This design was run with a modified .lib file in place of the original IHP SG13G2 PDK's. Gate delays, capacitances and power were changed (see the excerpt below), so these are not the results of the original IHP SG13G2. The PDK's .lef, .gds and wire RC files are unchanged.

--- src/rtl/legv8_pkg.sv ---
// Shared LEGv8 front-end definitions: fetch FSM states and instruction constants.
package legv8_pkg;

   typedef enum logic [1:0] {
      ST_IDLE  = 2'd0,
      ST_FETCH = 2'd1,
      ST_HOLD  = 2'd2,
      ST_DROP  = 2'd3
   } fetch_state_t;

   localparam int unsigned INSTR_BYTES = 4;

   // Canonical LEGv8 NOP encoding; bubbles are marked with Valid_D=0 instead.
   localparam logic [31:0] LEGV8_NOP = 32'hD503201F;

endpackage

--- src/rtl/if_id_reg.sv ---
// IF/ID pipeline register: flush clears only the valid bit, load captures a
// new PC/instruction pair, otherwise the contents are held.
module if_id_reg
   import legv8_pkg::*;
#(
   parameter int unsigned ADDR_W  = 64,
   parameter int unsigned INSTR_W = 32
) (
   input  logic               clk,
   input  logic               rst_n,
   input  logic               i_load,
   input  logic               i_flush,
   input  logic [ADDR_W-1:0]  i_pc,
   input  logic [INSTR_W-1:0] i_instr,
   output logic [ADDR_W-1:0]  o_pc,
   output logic [INSTR_W-1:0] o_instr,
   output logic               o_valid
);

   logic [ADDR_W-1:0]  r_pc;
   logic [INSTR_W-1:0] r_instr;
   logic               r_valid;

   // Flush has priority over load; neither asserted means hold.
   always_ff @(posedge clk or negedge rst_n) begin
      if (!rst_n) begin
         r_pc    <= '0;
         r_instr <= '0;
         r_valid <= 1'b0;
      end else if (i_flush) begin
         r_valid <= 1'b0;
      end else if (i_load) begin
         r_pc    <= i_pc;
         r_instr <= i_instr;
         r_valid <= 1'b1;
      end
   end

   assign o_pc    = r_pc;
   assign o_instr = r_instr;
   assign o_valid = r_valid;

endmodule

--- src/rtl/fetch_unit.sv ---
// LEGv8 instruction-fetch front end: owns the PC, talks to a variable-latency
// instruction memory over req/ready, buffers a response across load-use
// stalls and squashes wrong-path fetches on a MEM-stage redirect.
module fetch_unit
   import legv8_pkg::*;
#(
   parameter logic [63:0] RESET_PC = 64'h0,
   parameter int unsigned ADDR_W   = 64,
   parameter int unsigned INSTR_W  = 32
) (
   input  logic               clk,
   input  logic               reset,
   input  logic               PCWrite,
   input  logic               IF_ID_Write,
   input  logic               Branch_M,
   input  logic [ADDR_W-1:0]  BranchTarget_M,
   output logic               imem_req,
   output logic [ADDR_W-1:0]  imem_addr,
   input  logic               imem_ready,
   input  logic [INSTR_W-1:0] imem_rdata,
   output logic [ADDR_W-1:0]  PC_D,
   output logic [INSTR_W-1:0] Instr_D,
   output logic               Valid_D,
   output logic [31:0]        StallCount
);

   fetch_state_t        r_state;
   logic [ADDR_W-1:0]   r_pc;
   logic [INSTR_W-1:0]  r_hold_buf;
   logic [ADDR_W-1:0]   r_drop_addr;
   logic [31:0]         r_stall_cnt;

   fetch_state_t        w_state_nxt;
   logic [ADDR_W-1:0]   w_pc_nxt;
   logic [INSTR_W-1:0]  w_hold_nxt;
   logic [ADDR_W-1:0]   w_drop_nxt;
   logic                w_ifid_load;
   logic                w_ifid_flush;
   logic [INSTR_W-1:0]  w_ifid_instr;
   logic                w_adv;
   logic [ADDR_W-1:0]   w_tgt;
   logic [ADDR_W-1:0]   w_pc_inc;
   logic                w_unused_tgt_lo;

   assign w_adv           = PCWrite && IF_ID_Write;
   assign w_tgt           = {BranchTarget_M[ADDR_W-1:2], 2'b00};
   assign w_pc_inc        = r_pc + ADDR_W'(INSTR_BYTES);
   assign w_unused_tgt_lo = ^BranchTarget_M[1:0];

   // Next-state, PC and IF/ID control decode; a redirect outranks any stall.
   always_comb begin
      w_state_nxt  = r_state;
      w_pc_nxt     = r_pc;
      w_hold_nxt   = r_hold_buf;
      w_drop_nxt   = r_drop_addr;
      w_ifid_load  = 1'b0;
      w_ifid_flush = 1'b0;
      w_ifid_instr = imem_rdata;
      unique case (r_state)
         ST_IDLE: begin
            w_state_nxt = ST_FETCH;
         end
         ST_FETCH: begin
            if (Branch_M) begin
               w_pc_nxt     = w_tgt;
               w_ifid_flush = 1'b1;
               // An unfinished request must still be drained, so remember its
               // address to keep imem_addr stable while it completes.
               if (!imem_ready) begin
                  w_drop_nxt  = r_pc;
                  w_state_nxt = ST_DROP;
               end
            end else if (imem_ready) begin
               if (w_adv) begin
                  w_ifid_load  = 1'b1;
                  w_ifid_instr = imem_rdata;
                  w_pc_nxt     = w_pc_inc;
               end else begin
                  w_hold_nxt  = imem_rdata;
                  w_state_nxt = ST_HOLD;
               end
            end else if (IF_ID_Write) begin
               w_ifid_flush = 1'b1;
            end
         end
         ST_HOLD: begin
            if (Branch_M) begin
               w_pc_nxt     = w_tgt;
               w_ifid_flush = 1'b1;
               w_state_nxt  = ST_FETCH;
            end else if (w_adv) begin
               w_ifid_load  = 1'b1;
               w_ifid_instr = r_hold_buf;
               w_pc_nxt     = w_pc_inc;
               w_state_nxt  = ST_FETCH;
            end
         end
         ST_DROP: begin
            w_ifid_flush = IF_ID_Write || Branch_M;
            if (Branch_M) begin
               w_pc_nxt = w_tgt;
            end else if (imem_ready) begin
               w_state_nxt = ST_FETCH;
            end
         end
         default: begin
            w_state_nxt = ST_IDLE;
         end
      endcase
   end

   // FSM, PC and the stall-time response/drop bookkeeping registers.
   always_ff @(posedge clk or negedge reset) begin
      if (!reset) begin
         r_state     <= ST_IDLE;
         r_pc        <= RESET_PC[ADDR_W-1:0];
         r_hold_buf  <= '0;
         r_drop_addr <= '0;
      end else begin
         r_state     <= w_state_nxt;
         r_pc        <= w_pc_nxt;
         r_hold_buf  <= w_hold_nxt;
         r_drop_addr <= w_drop_nxt;
      end
   end

   // Saturating count of active cycles with the PC frozen by the hazard unit.
   always_ff @(posedge clk or negedge reset) begin
      if (!reset) begin
         r_stall_cnt <= '0;
      end else if ((r_state != ST_IDLE) && !PCWrite && (r_stall_cnt != '1)) begin
         r_stall_cnt <= r_stall_cnt + 32'd1;
      end
   end

   if_id_reg #(
      .ADDR_W  (ADDR_W),
      .INSTR_W (INSTR_W)
   ) u_if_id (
      .clk     (clk),
      .rst_n   (reset),
      .i_load  (w_ifid_load),
      .i_flush (w_ifid_flush),
      .i_pc    (r_pc),
      .i_instr (w_ifid_instr),
      .o_pc    (PC_D),
      .o_instr (Instr_D),
      .o_valid (Valid_D)
   );

   assign imem_req   = (r_state == ST_FETCH) || (r_state == ST_DROP);
   assign imem_addr  = (r_state == ST_DROP) ? r_drop_addr : r_pc;
   assign StallCount = r_stall_cnt;

endmodule

--- config.mk ---
export PLATFORM = ihp-sg13g2
export DESIGN_NAME = fetch_unit
export DESIGN_NICKNAME = d
export VERILOG_FILES = /design/src/rtl/legv8_pkg.sv /design/src/rtl/if_id_reg.sv /design/src/rtl/fetch_unit.sv
export SDC_FILE = /design/constraint.sdc
export NUM_CORES = 1
export LEC_CHECK = 0
export ABC_CLOCK_PERIOD_IN_PS = 2300
export BUFFER_PORTS_ARGS = -buffer_cell sg13g2_buf_2
export CORE_MARGIN = 25
export CORE_UTILIZATION = 25
export CTS_BUF_LIST = sg13g2_buf_16
export CTS_CLUSTER_SIZE = 8
export DETAILED_ROUTE_END_ITERATION = 8
export GPL_ROUTABILITY_DRIVEN = 0
export GPL_TIMING_DRIVEN = 0
export HOLD_SLACK_MARGIN = 0.12
export LIB_FILES = /design/modified/sg13g2_stdcell_typ_1p20V_25C.lib
export PLACE_DENSITY_LB_ADDON = 0.12
export RECOVER_POWER = 100
export SETUP_SLACK_MARGIN = 0.05
export SYNTH_ARGS = -nofsm -noshare
export SYNTH_HDL_FRONTEND = slang
export SYNTH_SLANG_ARGS = --single-unit
--- constraint.sdc ---
create_clock -name clk -period 2.3 [get_ports clk]
set_clock_uncertainty 0.1 [all_clocks]
set_input_delay 0.345 -clock clk [delete_from_list [all_inputs] [get_ports clk]]
set_output_delay 0.345 -clock clk [all_outputs]
set_load 0.03 [all_outputs]
--- ihp-sg13g2_excerpts/config.mk ---
# Some lines of ihp-sg13g2/config.mk
# A value set with ?= is a default, which the design's own settings replace.
export DONT_USE_CELLS += \
sg13g2_lgcp_1 \
sg13g2_sighold \
sg13g2_slgcp_1 \
sg13g2_dfrbp_2
export IO_PLACER_V ?= Metal2
export IO_PLACER_H ?= Metal3
export MIN_ROUTING_LAYER    ?= Metal2
export MAX_ROUTING_LAYER    ?= Metal5
--- ihp-sg13g2_excerpts/tech.lef ---
# Some lines of ihp-sg13g2/lef/sg13g2_tech.lef
LAYER Metal1
  TYPE ROUTING ;
  DIRECTION HORIZONTAL ;
  PITCH 0.42 ;
  WIDTH 0.16 ;
END Metal1
LAYER Metal2
  TYPE ROUTING ;
  DIRECTION VERTICAL ;
  PITCH 0.48 ;
  WIDTH 0.20 ;
END Metal2
LAYER Metal3
  TYPE ROUTING ;
  DIRECTION HORIZONTAL ;
  PITCH 0.42 ;
  WIDTH 0.20 ;
END Metal3
LAYER Metal4
  TYPE ROUTING ;
  DIRECTION VERTICAL ;
  PITCH 0.48 ;
  WIDTH 0.20 ;
END Metal4
LAYER Metal5
  TYPE ROUTING ;
  DIRECTION HORIZONTAL ;
  PITCH 0.42 ;
  WIDTH 0.20 ;
END Metal5
# Some lines of ihp-sg13g2/lef/sg13g2_stdcell.lef
SITE CoreSite
  CLASS CORE ;
  SIZE 0.48 BY 3.78 ;
END CoreSite
--- ihp-sg13g2_excerpts/setRC.tcl ---
# Some lines of ihp-sg13g2/setRC.tcl
# Resistance in kohm and capacitance in pF, per um of wire. Final timing uses extracted values instead.
set_layer_rc -layer Metal2 -resistance 2.53519E-03 -capacitance 1.69121E-04
set_layer_rc -layer Metal3 -resistance 1.54329E-03 -capacitance 1.82832E-04
set_layer_rc -layer Metal4 -resistance 6.31424E-04 -capacitance 1.66454E-04
set_layer_rc -layer Metal5 -resistance 6.84051E-04 -capacitance 8.57431E-05
set_wire_rc -signal -resistance 2.07259E-03 -capacitance 1.73072E-04
set_wire_rc -clock -resistance 2.48603E-03 -capacitance 1.44812E-04
--- ihp-sg13g2_excerpts/modified/cells.lib ---
/* modified .lib: these are not the original PDK's values */
/* An excerpt, not the whole library; the values are the modified ones that the flow read. Cells:
   for some kinds of gate, the type with the most instances after synthesis of the first run. Some
   cells of the worst setup path after synthesis of the first run are included. Some of that path's
   arcs have their delay table, with only the index points near the path's slews and loads. Of an
   arc's conditions, only those that set its delay on the path are kept. Further tables are
   examples, with their first few index points only. Everything else is left out. */
/* /design/modified/sg13g2_stdcell_typ_1p20V_25C.lib (modified) */
library (sg13g2_stdcell_typ_1p20V_25C) {
  delay_model : table_lookup;
  capacitive_load_unit (1,pf);
  leakage_power_unit : "1pW";
  time_unit : "1ns";
  voltage_unit : "1V";
  input_threshold_pct_fall : 50;
  input_threshold_pct_rise : 50;
  nom_voltage : 1.2;
  output_threshold_pct_fall : 50;
  output_threshold_pct_rise : 50;
  slew_lower_threshold_pct_fall : 20;
  slew_lower_threshold_pct_rise : 20;
  slew_upper_threshold_pct_fall : 80;
  slew_upper_threshold_pct_rise : 80;
  power_lut_template (POWER_7x7ds1) {
    variable_1 : input_transition_time;
    variable_2 : total_output_net_capacitance;
  }
  lu_table_template (TIMING_DELAY_7x7ds1) {
    variable_1 : input_net_transition;
    variable_2 : total_output_net_capacitance;
  }
  power_lut_template (passive_POWER_7x1ds1) {
    variable_1 : input_transition_time;
  }
  cell (sg13g2_a221oi_1) {
    area : 14.5152;
    pin (Y) {
      direction : "output";
      function : "!((A1*A2)+(B1*B2)+C1)";
      timing () {
        related_pin : "A2";
        timing_sense : negative_unate;
        timing_type : combinational;
        when : "(A1 * B1 * !B2 * !C1)";
        cell_rise (TIMING_DELAY_7x7ds1) {
          index_1 ("0.0186, 0.0966, 0.174, 0.3294");
          index_2 ("0.001, 0.0234");
          values ( \
            "0.117435, 0.315096", \
            "0.147399, 0.346305", \
            "0.167756, 0.36949", \
            "0.198225, 0.411384" \
          );
        }
      }
    }
    pin (A1) {
      direction : "input";
      capacitance : 0.00329287;
    }
    pin (A2) {
      direction : "input";
      capacitance : 0.00333274;
    }
    pin (B1) {
      direction : "input";
      capacitance : 0.00324623;
    }
    pin (B2) {
      direction : "input";
      capacitance : 0.00335285;
    }
    pin (C1) {
      direction : "input";
      capacitance : 0.00317005;
    }
  }
  cell (sg13g2_a22oi_1) {
    area : 10.8486;
    cell_leakage_power : 108.315;
    pin (Y) {
      direction : "output";
      function : "!((A1*A2)+(B1*B2))";
    }
    pin (A1) {
      direction : "input";
      capacitance : 0.00344501;
    }
    pin (A2) {
      direction : "input";
      capacitance : 0.00343622;
    }
    pin (B1) {
      direction : "input";
      capacitance : 0.00337204;
    }
    pin (B2) {
      direction : "input";
      capacitance : 0.00334708;
    }
  }
  cell (sg13g2_and3_1) {
    area : 12.7008;
    cell_leakage_power : 89.4638;
    pin (X) {
      direction : "output";
      function : "(A*B*C)";
      timing () {
        related_pin : "A";
        timing_sense : positive_unate;
        timing_type : combinational;
        cell_rise (TIMING_DELAY_7x7ds1) {
          index_1 ("0.0186, 0.0966, 0.174");
          index_2 ("0.001, 0.0234, 0.039");
          values ( \
            "0.115972, 0.213505, 0.270218", \
            "0.156993, 0.255185, 0.312269", \
            "0.186855, 0.287028, 0.34414" \
          );
        }
      }
    }
    pin (A) {
      direction : "input";
      capacitance : 0.00362608;
    }
    pin (B) {
      direction : "input";
      capacitance : 0.00359561;
    }
    pin (C) {
      direction : "input";
      capacitance : 0.00360715;
    }
  }
  cell (sg13g2_buf_1) {
    area : 7.2576;
    cell_leakage_power : 62.8807;
    pin (X) {
      direction : "output";
      function : "A";
    }
    pin (A) {
      direction : "input";
      capacitance : 0.00237656;
    }
  }
  cell (sg13g2_buf_16) {
    area : 45.36;
    pin (X) {
      direction : "output";
      function : "A";
      timing () {
        related_pin : "A";
        timing_sense : positive_unate;
        timing_type : combinational;
        cell_rise (TIMING_DELAY_7x7ds1) {
          index_1 ("0.0186, 0.0966, 0.174");
          index_2 ("0.001, 0.3744");
          values ( \
            "0.0582084, 0.13514", \
            "0.0973544, 0.175527", \
            "0.122747, 0.203016" \
          );
        }
      }
    }
    pin (A) {
      direction : "input";
      capacitance : 0.0179024;
    }
  }
  cell (sg13g2_buf_4) {
    area : 14.5152;
    pin (X) {
      direction : "output";
      function : "A";
      timing () {
        related_pin : "A";
        timing_sense : positive_unate;
        timing_type : combinational;
        cell_fall (TIMING_DELAY_7x7ds1) {
          index_1 ("0.0966, 0.174");
          index_2 ("0.001, 0.0936");
          values ( \
            "0.103839, 0.171657", \
            "0.129506, 0.199494" \
          );
        }
      }
    }
    pin (A) {
      direction : "input";
      capacitance : 0.00388726;
    }
  }
  cell (sg13g2_dfrbpq_1) {
    area : 48.9888;
    cell_leakage_power : 336.941;
    pin (Q) {
      direction : "output";
      function : "IQ";
      timing () {
        related_pin : "CLK";
        timing_sense : non_unate;
        timing_type : rising_edge;
        cell_rise (TIMING_DELAY_7x7ds1) {
          index_1 ("0.0186, 0.0966, 0.174");
          index_2 ("0.001, 0.0234");
          values ( \
            "0.162564, 0.230418", \
            "0.201638, 0.27009", \
            "0.228334, 0.29666" \
          );
        }
      }
    }
    pin (CLK) {
      direction : "input";
      capacitance : 0.0034621;
      internal_power () {
        rise_power (passive_POWER_7x1ds1) {
          index_1 ("0.0186, 0.0966, 0.174");
          values ( \
            "0.010384, 0.0100209, 0.0100457" \
          );
        }
      }
    }
    pin (D) {
      direction : "input";
      capacitance : 0.00177452;
    }
    pin (RESET_B) {
      direction : "input";
      capacitance : 0.00635832;
    }
    ff (IQ,IQN) {
      clear : "RESET_B'";
      clocked_on : "CLK";
      next_state : "D";
    }
  }
  cell (sg13g2_inv_1) {
    area : 5.4432;
    cell_leakage_power : 51.0326;
    pin (Y) {
      direction : "output";
      function : "!(A)";
      timing () {
        related_pin : "A";
        timing_sense : negative_unate;
        timing_type : combinational;
        cell_rise (TIMING_DELAY_7x7ds1) {
          index_1 ("0.0186, 0.0966");
          index_2 ("0.001, 0.0234");
          values ( \
            "0.0224155, 0.0925376", \
            "0.0434184, 0.138843" \
          );
        }
      }
    }
    pin (A) {
      direction : "input";
      capacitance : 0.0031542;
    }
  }
  cell (sg13g2_mux2_1) {
    area : 18.144;
    cell_leakage_power : 140.413;
    pin (X) {
      direction : "output";
      function : "(!S*A0)+(S*A1)";
      timing () {
        related_pin : "A0";
        timing_sense : positive_unate;
        timing_type : combinational;
        cell_rise (TIMING_DELAY_7x7ds1) {
          index_1 ("0.0186, 0.0966, 0.174");
          index_2 ("0.001, 0.0234");
          values ( \
            "0.068431, 0.1296", \
            "0.0991918, 0.160649", \
            "0.120124, 0.182355" \
          );
        }
      }
      internal_power () {
        related_pin : "S";
        rise_power (POWER_7x7ds1) {
          index_1 ("0.0186, 0.0966");
          index_2 ("0.001, 0.0234");
          values ( \
            "0.0119813, 0.0124837", \
            "0.0118608, 0.0123377" \
          );
        }
      }
    }
    pin (A0) {
      direction : "input";
      capacitance : 0.00283616;
    }
    pin (A1) {
      direction : "input";
      capacitance : 0.0029423;
    }
    pin (S) {
      direction : "input";
      capacitance : 0.00515132;
    }
  }
  cell (sg13g2_nand2_1) {
    area : 7.2576;
    cell_leakage_power : 35.7481;
    pin (Y) {
      direction : "output";
      function : "!(A*B)";
    }
    pin (A) {
      direction : "input";
      capacitance : 0.00369399;
    }
    pin (B) {
      direction : "input";
      capacitance : 0.00381199;
    }
  }
  cell (sg13g2_nand4_1) {
    area : 10.8864;
    pin (Y) {
      direction : "output";
      function : "!(A*B*C*D)";
      timing () {
        related_pin : "C";
        timing_sense : negative_unate;
        timing_type : combinational;
        cell_fall (TIMING_DELAY_7x7ds1) {
          index_1 ("0.0186, 0.0966, 0.174");
          index_2 ("0.001, 0.0234");
          values ( \
            "0.117201, 0.380529", \
            "0.155163, 0.424911", \
            "0.181689, 0.463492" \
          );
        }
      }
      timing () {
        related_pin : "D";
        timing_sense : negative_unate;
        timing_type : combinational;
        cell_fall (TIMING_DELAY_7x7ds1) {
          index_1 ("0.174, 0.3294");
          index_2 ("0.001, 0.0234");
          values ( \
            "0.18722, 0.463885", \
            "0.225685, 0.523942" \
          );
        }
      }
    }
    pin (A) {
      direction : "input";
      capacitance : 0.00367492;
    }
    pin (B) {
      direction : "input";
      capacitance : 0.00385324;
    }
    pin (C) {
      direction : "input";
      capacitance : 0.00387721;
    }
    pin (D) {
      direction : "input";
      capacitance : 0.00383916;
    }
  }
  cell (sg13g2_nor2_1) {
    area : 7.2576;
    cell_leakage_power : 33.9986;
    pin (Y) {
      direction : "output";
      function : "!(A+B)";
    }
    pin (A) {
      direction : "input";
      capacitance : 0.00386166;
    }
    pin (B) {
      direction : "input";
      capacitance : 0.00370721;
    }
  }
  cell (sg13g2_nor4_2) {
    area : 21.7728;
    pin (Y) {
      direction : "output";
      function : "!(A+B+C+D)";
      timing () {
        related_pin : "B";
        timing_sense : negative_unate;
        timing_type : combinational;
        cell_rise (TIMING_DELAY_7x7ds1) {
          index_1 ("0.3294, 0.6408, 1.263");
          index_2 ("0.001, 0.0468");
          values ( \
            "0.138538, 0.38022", \
            "0.160774, 0.438248", \
            "0.185986, 0.52891" \
          );
        }
      }
    }
    pin (A) {
      direction : "input";
      capacitance : 0.00731378;
    }
    pin (B) {
      direction : "input";
      capacitance : 0.00726079;
    }
    pin (C) {
      direction : "input";
      capacitance : 0.00720352;
    }
    pin (D) {
      direction : "input";
      capacitance : 0.00702814;
    }
  }
  cell (sg13g2_o21ai_1) {
    area : 9.072;
    cell_leakage_power : 101.312;
    pin (Y) {
      direction : "output";
      function : "!((A1+A2)*B1)";
      timing () {
        related_pin : "A1";
        timing_sense : negative_unate;
        timing_type : combinational;
        cell_rise (TIMING_DELAY_7x7ds1) {
          index_1 ("0.0186, 0.0966, 0.174");
          index_2 ("0.001, 0.0234, 0.039");
          values ( \
            "0.0641678, 0.214682, 0.317745", \
            "0.0915344, 0.245791, 0.349125", \
            "0.109329, 0.272414, 0.376127" \
          );
        }
      }
      internal_power () {
        related_pin : "B1";
        rise_power (POWER_7x7ds1) {
          index_1 ("0.0186, 0.0966");
          index_2 ("0.001, 0.0234, 0.039");
          values ( \
            "0.00205411, 0.00267701, 0.00266777", \
            "0.00186809, 0.00239073, 0.002438" \
          );
        }
      }
    }
    pin (A1) {
      direction : "input";
      capacitance : 0.00350641;
    }
    pin (A2) {
      direction : "input";
      capacitance : 0.00347422;
    }
    pin (B1) {
      direction : "input";
      capacitance : 0.00333802;
    }
  }
  cell (sg13g2_or2_1) {
    area : 9.072;
    cell_leakage_power : 85.0223;
    pin (X) {
      direction : "output";
      function : "(A+B)";
      timing () {
        related_pin : "A";
        timing_sense : positive_unate;
        timing_type : combinational;
        cell_rise (TIMING_DELAY_7x7ds1) {
          index_1 ("0.0186, 0.0966, 0.174");
          index_2 ("0.001, 0.0234, 0.039");
          values ( \
            "0.0631307, 0.137022, 0.185667", \
            "0.104754, 0.179231, 0.227936", \
            "0.131597, 0.207048, 0.255706" \
          );
        }
      }
    }
    pin (A) {
      direction : "input";
      capacitance : 0.00291312;
    }
    pin (B) {
      direction : "input";
      capacitance : 0.0027106;
    }
  }
  cell (sg13g2_tielo) {
    area : 7.2576;
    cell_leakage_power : 23.7177;
    pin (L_LO) {
      direction : "output";
      function : "0";
    }
  }
  cell (sg13g2_xnor2_1) {
    area : 14.5152;
    cell_leakage_power : 144.128;
    pin (Y) {
      direction : "output";
      function : "!(A^B)";
      timing () {
        related_pin : "A";
        timing_sense : non_unate;
        timing_type : combinational;
        cell_rise (TIMING_DELAY_7x7ds1) {
          index_1 ("0.0186, 0.0966, 0.174");
          index_2 ("0.001, 0.0234, 0.039");
          values ( \
            "0.055484, 0.190143, 0.281874", \
            "0.0835766, 0.222955, 0.315057", \
            "0.101028, 0.251294, 0.344192" \
          );
        }
      }
    }
    pin (A) {
      direction : "input";
      capacitance : 0.00719589;
    }
    pin (B) {
      direction : "input";
      capacitance : 0.00651304;
    }
  }
}
(results with the modified .lib)
# Cells and area after synthesis of the first run, for the excerpt's cell types
# synth_cell_usage
cell_type	count	total_area_um2
dfrbpq_1	285	13961.8
mux2_1	169	3066.3
o21ai_1	149	1351.7
buf_1	105	762.0
nand2_1	97	704.0
inv_1	72	391.9
nor2_1	54	391.9
a22oi_1	53	575.0
or2_1	43	390.1
nand4_1	31	337.5
xnor2_1	20	290.3
and3_1	17	215.9
a221oi_1	15	217.7
nor4_2	5	108.9
buf_16	1	45.4
buf_4	1	14.5
tielo	1	7.3
types not in the excerpt (17)	273	2727.0
total	1391	25559.3

# Worst setup path after synthesis of the first run, arc by arc
# OpenSTA, ideal clock, no wires.
# synth_path_start
path_type	register to register
launch_clock_arrival_ns	0.0000
# synth_path_arcs
cell_type	arc	edge_in_out	in_slew_ns	fanout	load_cap_pF	arc_delay_ns	out_arrival_ns
dfrbpq_1	CLK to Q	rise to rise	0.0000	1	0.0182	0.2052	0.2052
buf_16	A to X	rise to rise	0.0865	7	0.0240	0.0971	0.3023
nand4_1	C to Y	rise to fall	0.0241	4	0.0186	0.3271	0.6294
nor4_2	B to Y	fall to rise	0.3490	6	0.0227	0.2554	0.8848
nand3_1	A to Y	rise to fall	0.2172	1	0.0037	0.1678	1.0526
buf_4	A to X	fall to fall	0.1303	8	0.0305	0.1369	1.1896
nor3_2	C to Y	fall to rise	0.0431	10	0.0363	0.1740	1.3635
nand4_1	D to Y	rise to fall	0.2097	1	0.0033	0.2247	1.5882
a221oi_1	A2 to Y	fall to rise	0.1270	1	0.0018	0.1622	1.7504
# synth_path_end
t_arrival_ns	1.7504
t_required_ns	2.0544
path_slack_ns	0.3040

(results with the modified .lib)
==> key figures, run 1 <==
Cells and area
  – FF/Latch Area: between 10000 and 15000 um2
  – Finished Core Util: 32.1%
  – Layout area overhead: 27.2%
  – Final Cell Area: ~33000 um2
  – Commonest non-fill, non-tap cell in the layout: buf_1
  – Most frequent cells in the layout: buf_1, dfrbpq_1, buf_2
  – Share of cells above drive strength 1: 14.8%
  – Multi-input gate area: 10100 um2
  – Antenna diodes: 0
  – Nets: roughly 2000
  – Number of fill cells: 6741

Setup path
  – Setup CP Type: reg -> reg
  – CP Max Fanout: 8
  – Slowest cell on crit path: nand3_1
  – Cell count of the worst reg-to-reg path: 12
  – Worst EP required: 2.35 ns
  – CP dominant cell by count: buf_8
  – Worst R2R Setup Slack: ~0.14 ns
  – WP data arrival: 2.21 ns
  – RR Endpoint: r_pc[45]
  – Crit-path cells: buf_2, buf_8, nand3_1, buf_1, nor4_2, nand3_1, buf_4, buf_8, nor3_2, buf_8, nand4_1, a221oi_1
  – FF-to-FF Start: r_pc[2]
  – Setup crit end kind: flop
  – Setup crit start kind: flop
  – Slowest stage delay, CP: 0.31 ns

Logic synthesis
  – Synth area leader: dfrbpq_1
  – Prevailing post-synth register cell: dfrbpq_1
  – Post-Syn Instances: 1391
  – Top cells by area, synth: dfrbpq_1, mux2_1, o21ai_1, buf_1, nand2_1
  – Share of the synthesized area in the top cell type: 54.6%
  – Yosys warns: 1
  – Synth Register Bits: 285
  – Post-synthesis sequential area ratio: 54.6%
  – Synth Cell Area: 25600 um2
  – Post-synthesis cell type count: 34
  – Avg Inst Size Synth: between 15 and 20 um2

Detailed routing
  – First-pass detailed-route iteration total: 5
  – Via count: approximately 13000
  – Post-DRT Antenna Nets: 0
  – WL Metal3: 41900 um
  – DRT Metal2 WL: 42200 um
  – WL Metal4: 2180 um
  – Vias per inst: 6.47
  – Starting DRT DRC Count: 659
  – WL per Instance: around 44 um
  – DRC Markers: 0
  – WL final: 86400 um

STA
  – Unrepaired setup endpoints after global routing: yes
  – Final hold violation count: 0
  – Tmin final: 2.16 ns
  – Max-fanout violation count: 0
  – Fmax: 0.464 GHz
  – Fin. max-slew vios: 0
  – Slew headroom: 78.2%
  – Crit share post-route: around 94%
  – Worst Tran Pin Value: 0.547 ns
  – Final setup vio count: 0

Global route
  – Tot GR Track Use: between 8 and 9%
  – Total gr overflow: 0
  – First-pass GRT wire length: about 120000 um
  – Initial antenna violation count: 0
  – Vias in the first global route: between 10000 and 15000
  – Largest net degree at the start of global routing: 9

Clocking
  – CTS tree: built
  – Cts bufs inserted: 45
  – H-tree depth: 3
  – Clock latency on the worst-skew pair: roughly 0.3 ns
  – Clock-pin slew on the worst setup and hold paths: roughly 0.030 ns
  – Clock sink total: 285
  – Root Buffer Master: buf_16
  – Clk buf depth: 3

Power and ir drop
  – Logic gate share of total power: about 29%
  – Pwr per Cell Area: 631 nW/um2
  – Switching pwr: 0.00608 W
  – Switching share of power: 29.6%
  – IR drop worst, VDD: ~5.6 mV
  – Leakage: between 1500 and 2000 nW
  – Clk pwr share: around a quarter
  – Sequential power share: ~45%
  – Internal: 0.0144 W

Floorplanning
  – I/O pins: 296
  – Die W: 370 um
  – Die area: 137000 um2
  – Tap cells: 0
  – Initial Util: between 20% and 30%
  – Die H: 370 um
  – Core footprint: 101000 um2
  – Row count: between 80 and 90

Min path
  – Hold Path End: r_pc[50]
  – Worst hold path type: in -> reg
  – Hold path startpoint: BranchTarget_M[50]
  – Hold Path Stages: 3

Flow run
  – Count of maximum capacitance violations: 0

Place
  – Hpwl dp: 68800 um
  – Placed Area: 29200 um2
  – PortBufs: 287

Run status
  – Status: finished, final reports clean
## cell usage after synthesis, types with 15 or more instances
cell      number
a221oi_1      15
nand3_1       47
buf_1        105
inv_1         72
nand2_1       97
nor2_1        54
nand4_1       31
buf_2         36
a22oi_1       53
mux2_1       169
and3_1        17
dfrbpq_1     285
or2_1         43
xnor2_1       20
o21ai_1      149
a21oi_1       47
nor3_1        42
nor4_1        22
## worst max-delay path by stage
stage,slack (ns),from,depth (start not counted),endpoint
2_1_floorplan,0.30,r_pc[7],8,r_pc[45]
3_3_place_gp,-3.18,reset,1,u_if_id.o_pc[39]
3_5_place_dp,-1.01,PCWrite,12,u_if_id.o_pc[44]
4_1_cts,0.05,r_state[1],10,r_drop_addr[14]
5_1_grt,0.006,r_state[1],9,imem_addr[36]
6_report,0.14,r_pc[2],12,r_pc[45]
## layout make-up
type	count	share of cell area, %
Sequential cell	285	43.0
Multi-Input combinational cell	888	31.0
Timing Repair Buffer	503	14.1
Clock buffer	49	6.84
Buffer	142	3.75
Inverter	73	1.23
Tie cell	4	0.0893
Clock inverter	1	0.0335
## power by group through the flow
stage	Combinational, W	Clock (W)	Sequential, W
finish	0.00604	0.00525	0.00923
global route	0.00655	0.00550	0.00937
CTS	0.00639	0.00530	0.00923
detailed placement	0.00625	0	0.00926
global placement	0.00610	0	0.00934
floorplan	0.00317	0	0.00981
## registers in the layout, summed over array words and instances (netlist names)
register         count
r_drop_addr         62
r_pc                62
StallCount          32
u_if_id.o_valid      1
u_if_id.o_pc        62
r_state              2
r_hold_buf          32
u_if_id.o_instr     32
## layer usage
metal / GRT usage (%) / share of wire [%] / vias up
Metal4: 0.187 / 2.5 / 9
Metal5: 0 / 0.15 / -
Metal3: 14.3 / 49 / 280
Metal1: - / - / 6218
Metal2: 17.9 / 49 / 6080
## what timing repair did
action | 4_1_cts | 5_1_grt
endpoints found under the setup margin | 232 | 216
hold buffers | 37 | 1
pin swaps | 8 | 14
endpoints found under the hold margin | 37 | 1
gates resized for setup | 67 | 65
setup buffers | 18 | 27
## stage by stage
stage	hold slack [ns]	setup WS [ns]	total power, W	cells	setup TNS, ns
2_1_floorplan	0.195	0.304	0.0130	1394	0
3_3_place_gp	0.199	-3.18	0.0154	1681	-881.82
3_5_place_dp	0.201	-1.01	0.0155	1814	-86.47
4_1_cts	0.123	0.0505	0.0209	1919	0
5_1_grt	0.125	0.00611	0.0214	1945	0
6_report	0.166	0.144	0.0205	1945	0
## worst max-delay path: cells and delay by family (launching register included)
kind            cells  cell delay [ns]
simple gates        5             0.81
compound gates      1             0.17
buf+inv             6             0.73
flops               1             0.18
## logic make-up after synthesis
| family | count (synthesis) | synth area share [%] |
|---|---|---|
| other | 1 | 0.0284 |
| XOR/XNOR | 25 | 1.42 |
| flip-flops | 285 | 54.6 |
| AO/OA/AOI/OAI | 273 | 10.5 |
| buffers and inverters | 217 | 6.15 |
| multiplexers | 169 | 12.0 |
| AND/OR/NAND/NOR | 421 | 15.3 |
(Power assumes the default switching activity.)
==> inputs of run 2 (changes only) <==
--- a/config.mk
+++ b/config.mk
@@ -7,8 +7,10 @@
 export LEC_CHECK = 0
 export ABC_CLOCK_PERIOD_IN_PS = 2300
 export BUFFER_PORTS_ARGS = -buffer_cell sg13g2_buf_2
+export CELL_PAD_IN_SITES_DETAIL_PLACEMENT = 1
+export CELL_PAD_IN_SITES_GLOBAL_PLACEMENT = 1
 export CORE_MARGIN = 25
-export CORE_UTILIZATION = 25
+export CORE_UTILIZATION = 45
 export CTS_BUF_LIST = sg13g2_buf_16
 export CTS_CLUSTER_SIZE = 8
 export DETAILED_ROUTE_END_ITERATION = 8
(results with the modified .lib)
==> key figures, run 2 (same netlist as run 1, synthesis figures left out) <==
Floorplanning
  – Die W: 288 um
  – I/O pins: 296
  – Row count: 62
  – Core footprint: about 56000 um2
  – Die H: 288 um
  – Initial Util: a little under half
  – Tap cells: 0
  – Die area: 83100 um2

STA
  – Final setup vio count: 0
  – Worst Tran Pin Value: between 0.6 and 0.7 ns
  – Final hold violation count: 0
  – Max-fanout violation count: 0
  – Crit share post-route: 94.7%
  – Fin Hold WS: between 0.15 and 0.2 ns
  – Fmax: 0.459 GHz
  – Fin. max-slew vios: 0
  – Tmin final: 2.18 ns
  – Slew headroom: 73.8%
  – Unrepaired setup endpoints after global routing: yes

Setup path
  – Worst EP required: 2.33 ns
  – Slowest stage delay, CP: around 0.28 ns
  – Setup crit end kind: flop
  – WP data arrival: between 2 and 2.5 ns
  – Worst path bufs/invs: 4
  – Worst path top cell family by delay: simple AND/OR/NAND/NOR gates
  – CP dominant cell by count: buf_2
  – Setup crit start kind: flop
  – Slowest cell on crit path: and4_1
  – CP Max Fanout: 7
  – Setup CP Type: reg -> reg
  – Crit-path cells: buf_2, and4_1, buf_2, and2_1, buf_2, and4_1, and3_1, buf_1, nand3_1, a221oi_1

Clocking
  – Clock sink total: 285
  – Clk buf depth: 3
  – Clock-pin slew on the worst setup and hold paths: 0.03 ns
  – Clock latency on the worst-skew pair: 0.28 ns
  – Root Buffer Master: buf_16
  – Cts bufs inserted: 45
  – H-tree depth: 3
  – CTS tree: built

Global route
  – Metal2 GRT Util: between 20% and 30%
  – GR Metal3 Demand/Resource: 18.8%
  – Vias in the first global route: 13400
  – Largest net degree at the start of global routing: 9
  – First-pass GRT wire length: 110000 um
  – Total gr overflow: 0
  – Busiest grt layer: Metal2
  – Initial antenna violation count: 0
  – Metal4 GRT Util: 0.455%
  – Tot GR Track Use: 11.6%

Power and ir drop
  – IR drop worst, VDD: 7.22 mV
  – Leakage: between 700 and 800 nW
  – Pwr per Cell Area: 639 nW/um2

Cells and area
  – Commonest non-fill, non-tap cell in the layout: buf_1
  – Non-Filler Instances: 1905
  – Layout area overhead: 24.5%
  – Share of cells above drive strength 1: 15.2%
  – Most frequent cells in the layout: buf_1, dfrbpq_1, buf_2
  – Nets: 2004
  – Antenna diodes: 0

Detailed routing
  – DRC Markers: 0
  – WL final: roughly 76000 um
  – Via count: 12700
  – WL per Instance: 40.1 um
  – Vias per inst: 6.67
  – Post-DRT Antenna Nets: 0
  – Starting DRT DRC Count: ~860
  – First-pass detailed-route iteration total: 5

Run status
  – Status: finished, final reports clean

Place
  – Hpwl dp: 60600 um
  – Placed cell count: 1814
  – PortBufs: 287

Min path
  – Worst hold path type: in -> reg

Flow run
  – Count of maximum capacitance violations: 0
==> run 2: timing repair <==
action | CTS | global route
hold buffers | 4 | 1
setup buffers | 15 | 22
endpoints found under the hold margin | 4 | 1
setup endpoints to repair | 208 | 164
pin swaps | 7 | 13
resized for setup | 45 | 61
==> run 2: power breakdown <==
part	switching, W	total [W]	internal (W)
Sequential	0.000684	0.00926	0.00857
Combinational	0.00355	0.00595	0.00240
Clock	0.00172	0.00513	0.00341
==> run 2: area by class of cell <==
class	instances	area, um2
Inverter	73	399
Buffer	143	1210
Fill cell	3572	23900
Multi-Input combinational cell	888	10100
Timing Repair Buffer	462	3900
Sequential cell	285	14000
Tie cell	4	29.0
Clock inverter	1	10.9
Clock buffer	49	2220
==> run 2: worst register-to-register path: stages, from the launching register on <==
cell	delay (ns)
dfrbpq_1	0.18
buf_2	0.12
and4_1	0.22
buf_2	0.12
and2_1	0.13
buf_2	0.13
and4_1	0.29
and3_1	0.19
buf_1	0.20
nand3_1	0.19
a221oi_1	0.16
==> run 2: layer usage <==
metal	routed length [um]	vias up
Metal3	34300	362
Metal5	59	-
Metal2	38800	6207
Metal4	3240	9
Metal1	-	6119
==> run 2: through the flow <==
step / TNS [ns] / setup slack [ns] / utilization, % / cell area, um2 / total power [W]
after floorplan: 0 / 0.304 / - / 25600 / 0.0130
after global placement: -785.52 / -2.88 / 50.6 / 28200 / 0.0152
after detailed placement: -70.79 / -0.958 / 52.4 / 29200 / 0.0154
after CTS: 0 / 0.0509 / 56.9 / 31700 / 0.0206
after global routing: -0.0334 / -0.0323 / 57.2 / 31800 / 0.0211
final: 0 / 0.121 / 57.2 / 31800 / 0.0203
==> run 2: final timing paths <==
| kind | cells past startpoint | slack [ns] | to | from |
|---|---|---|---|---|
| worst min register to register | 1 | 0.21 | u_if_id.o_pc[14] | u_if_id.o_pc[14] |
| min in group asynchronous | 3 | 0.63 | StallCount[9] | reset |
| worst min-delay path | 3 | 0.16 | r_pc[33] | BranchTarget_M[33] |
| worst max register to register | 10 | 0.12 | r_pc[55] | r_pc[26] |
| worst max-delay path | 10 | 0.12 | r_pc[55] | r_pc[26] |
| max in group asynchronous | 6 | 0.47 | r_drop_addr[10] | reset |
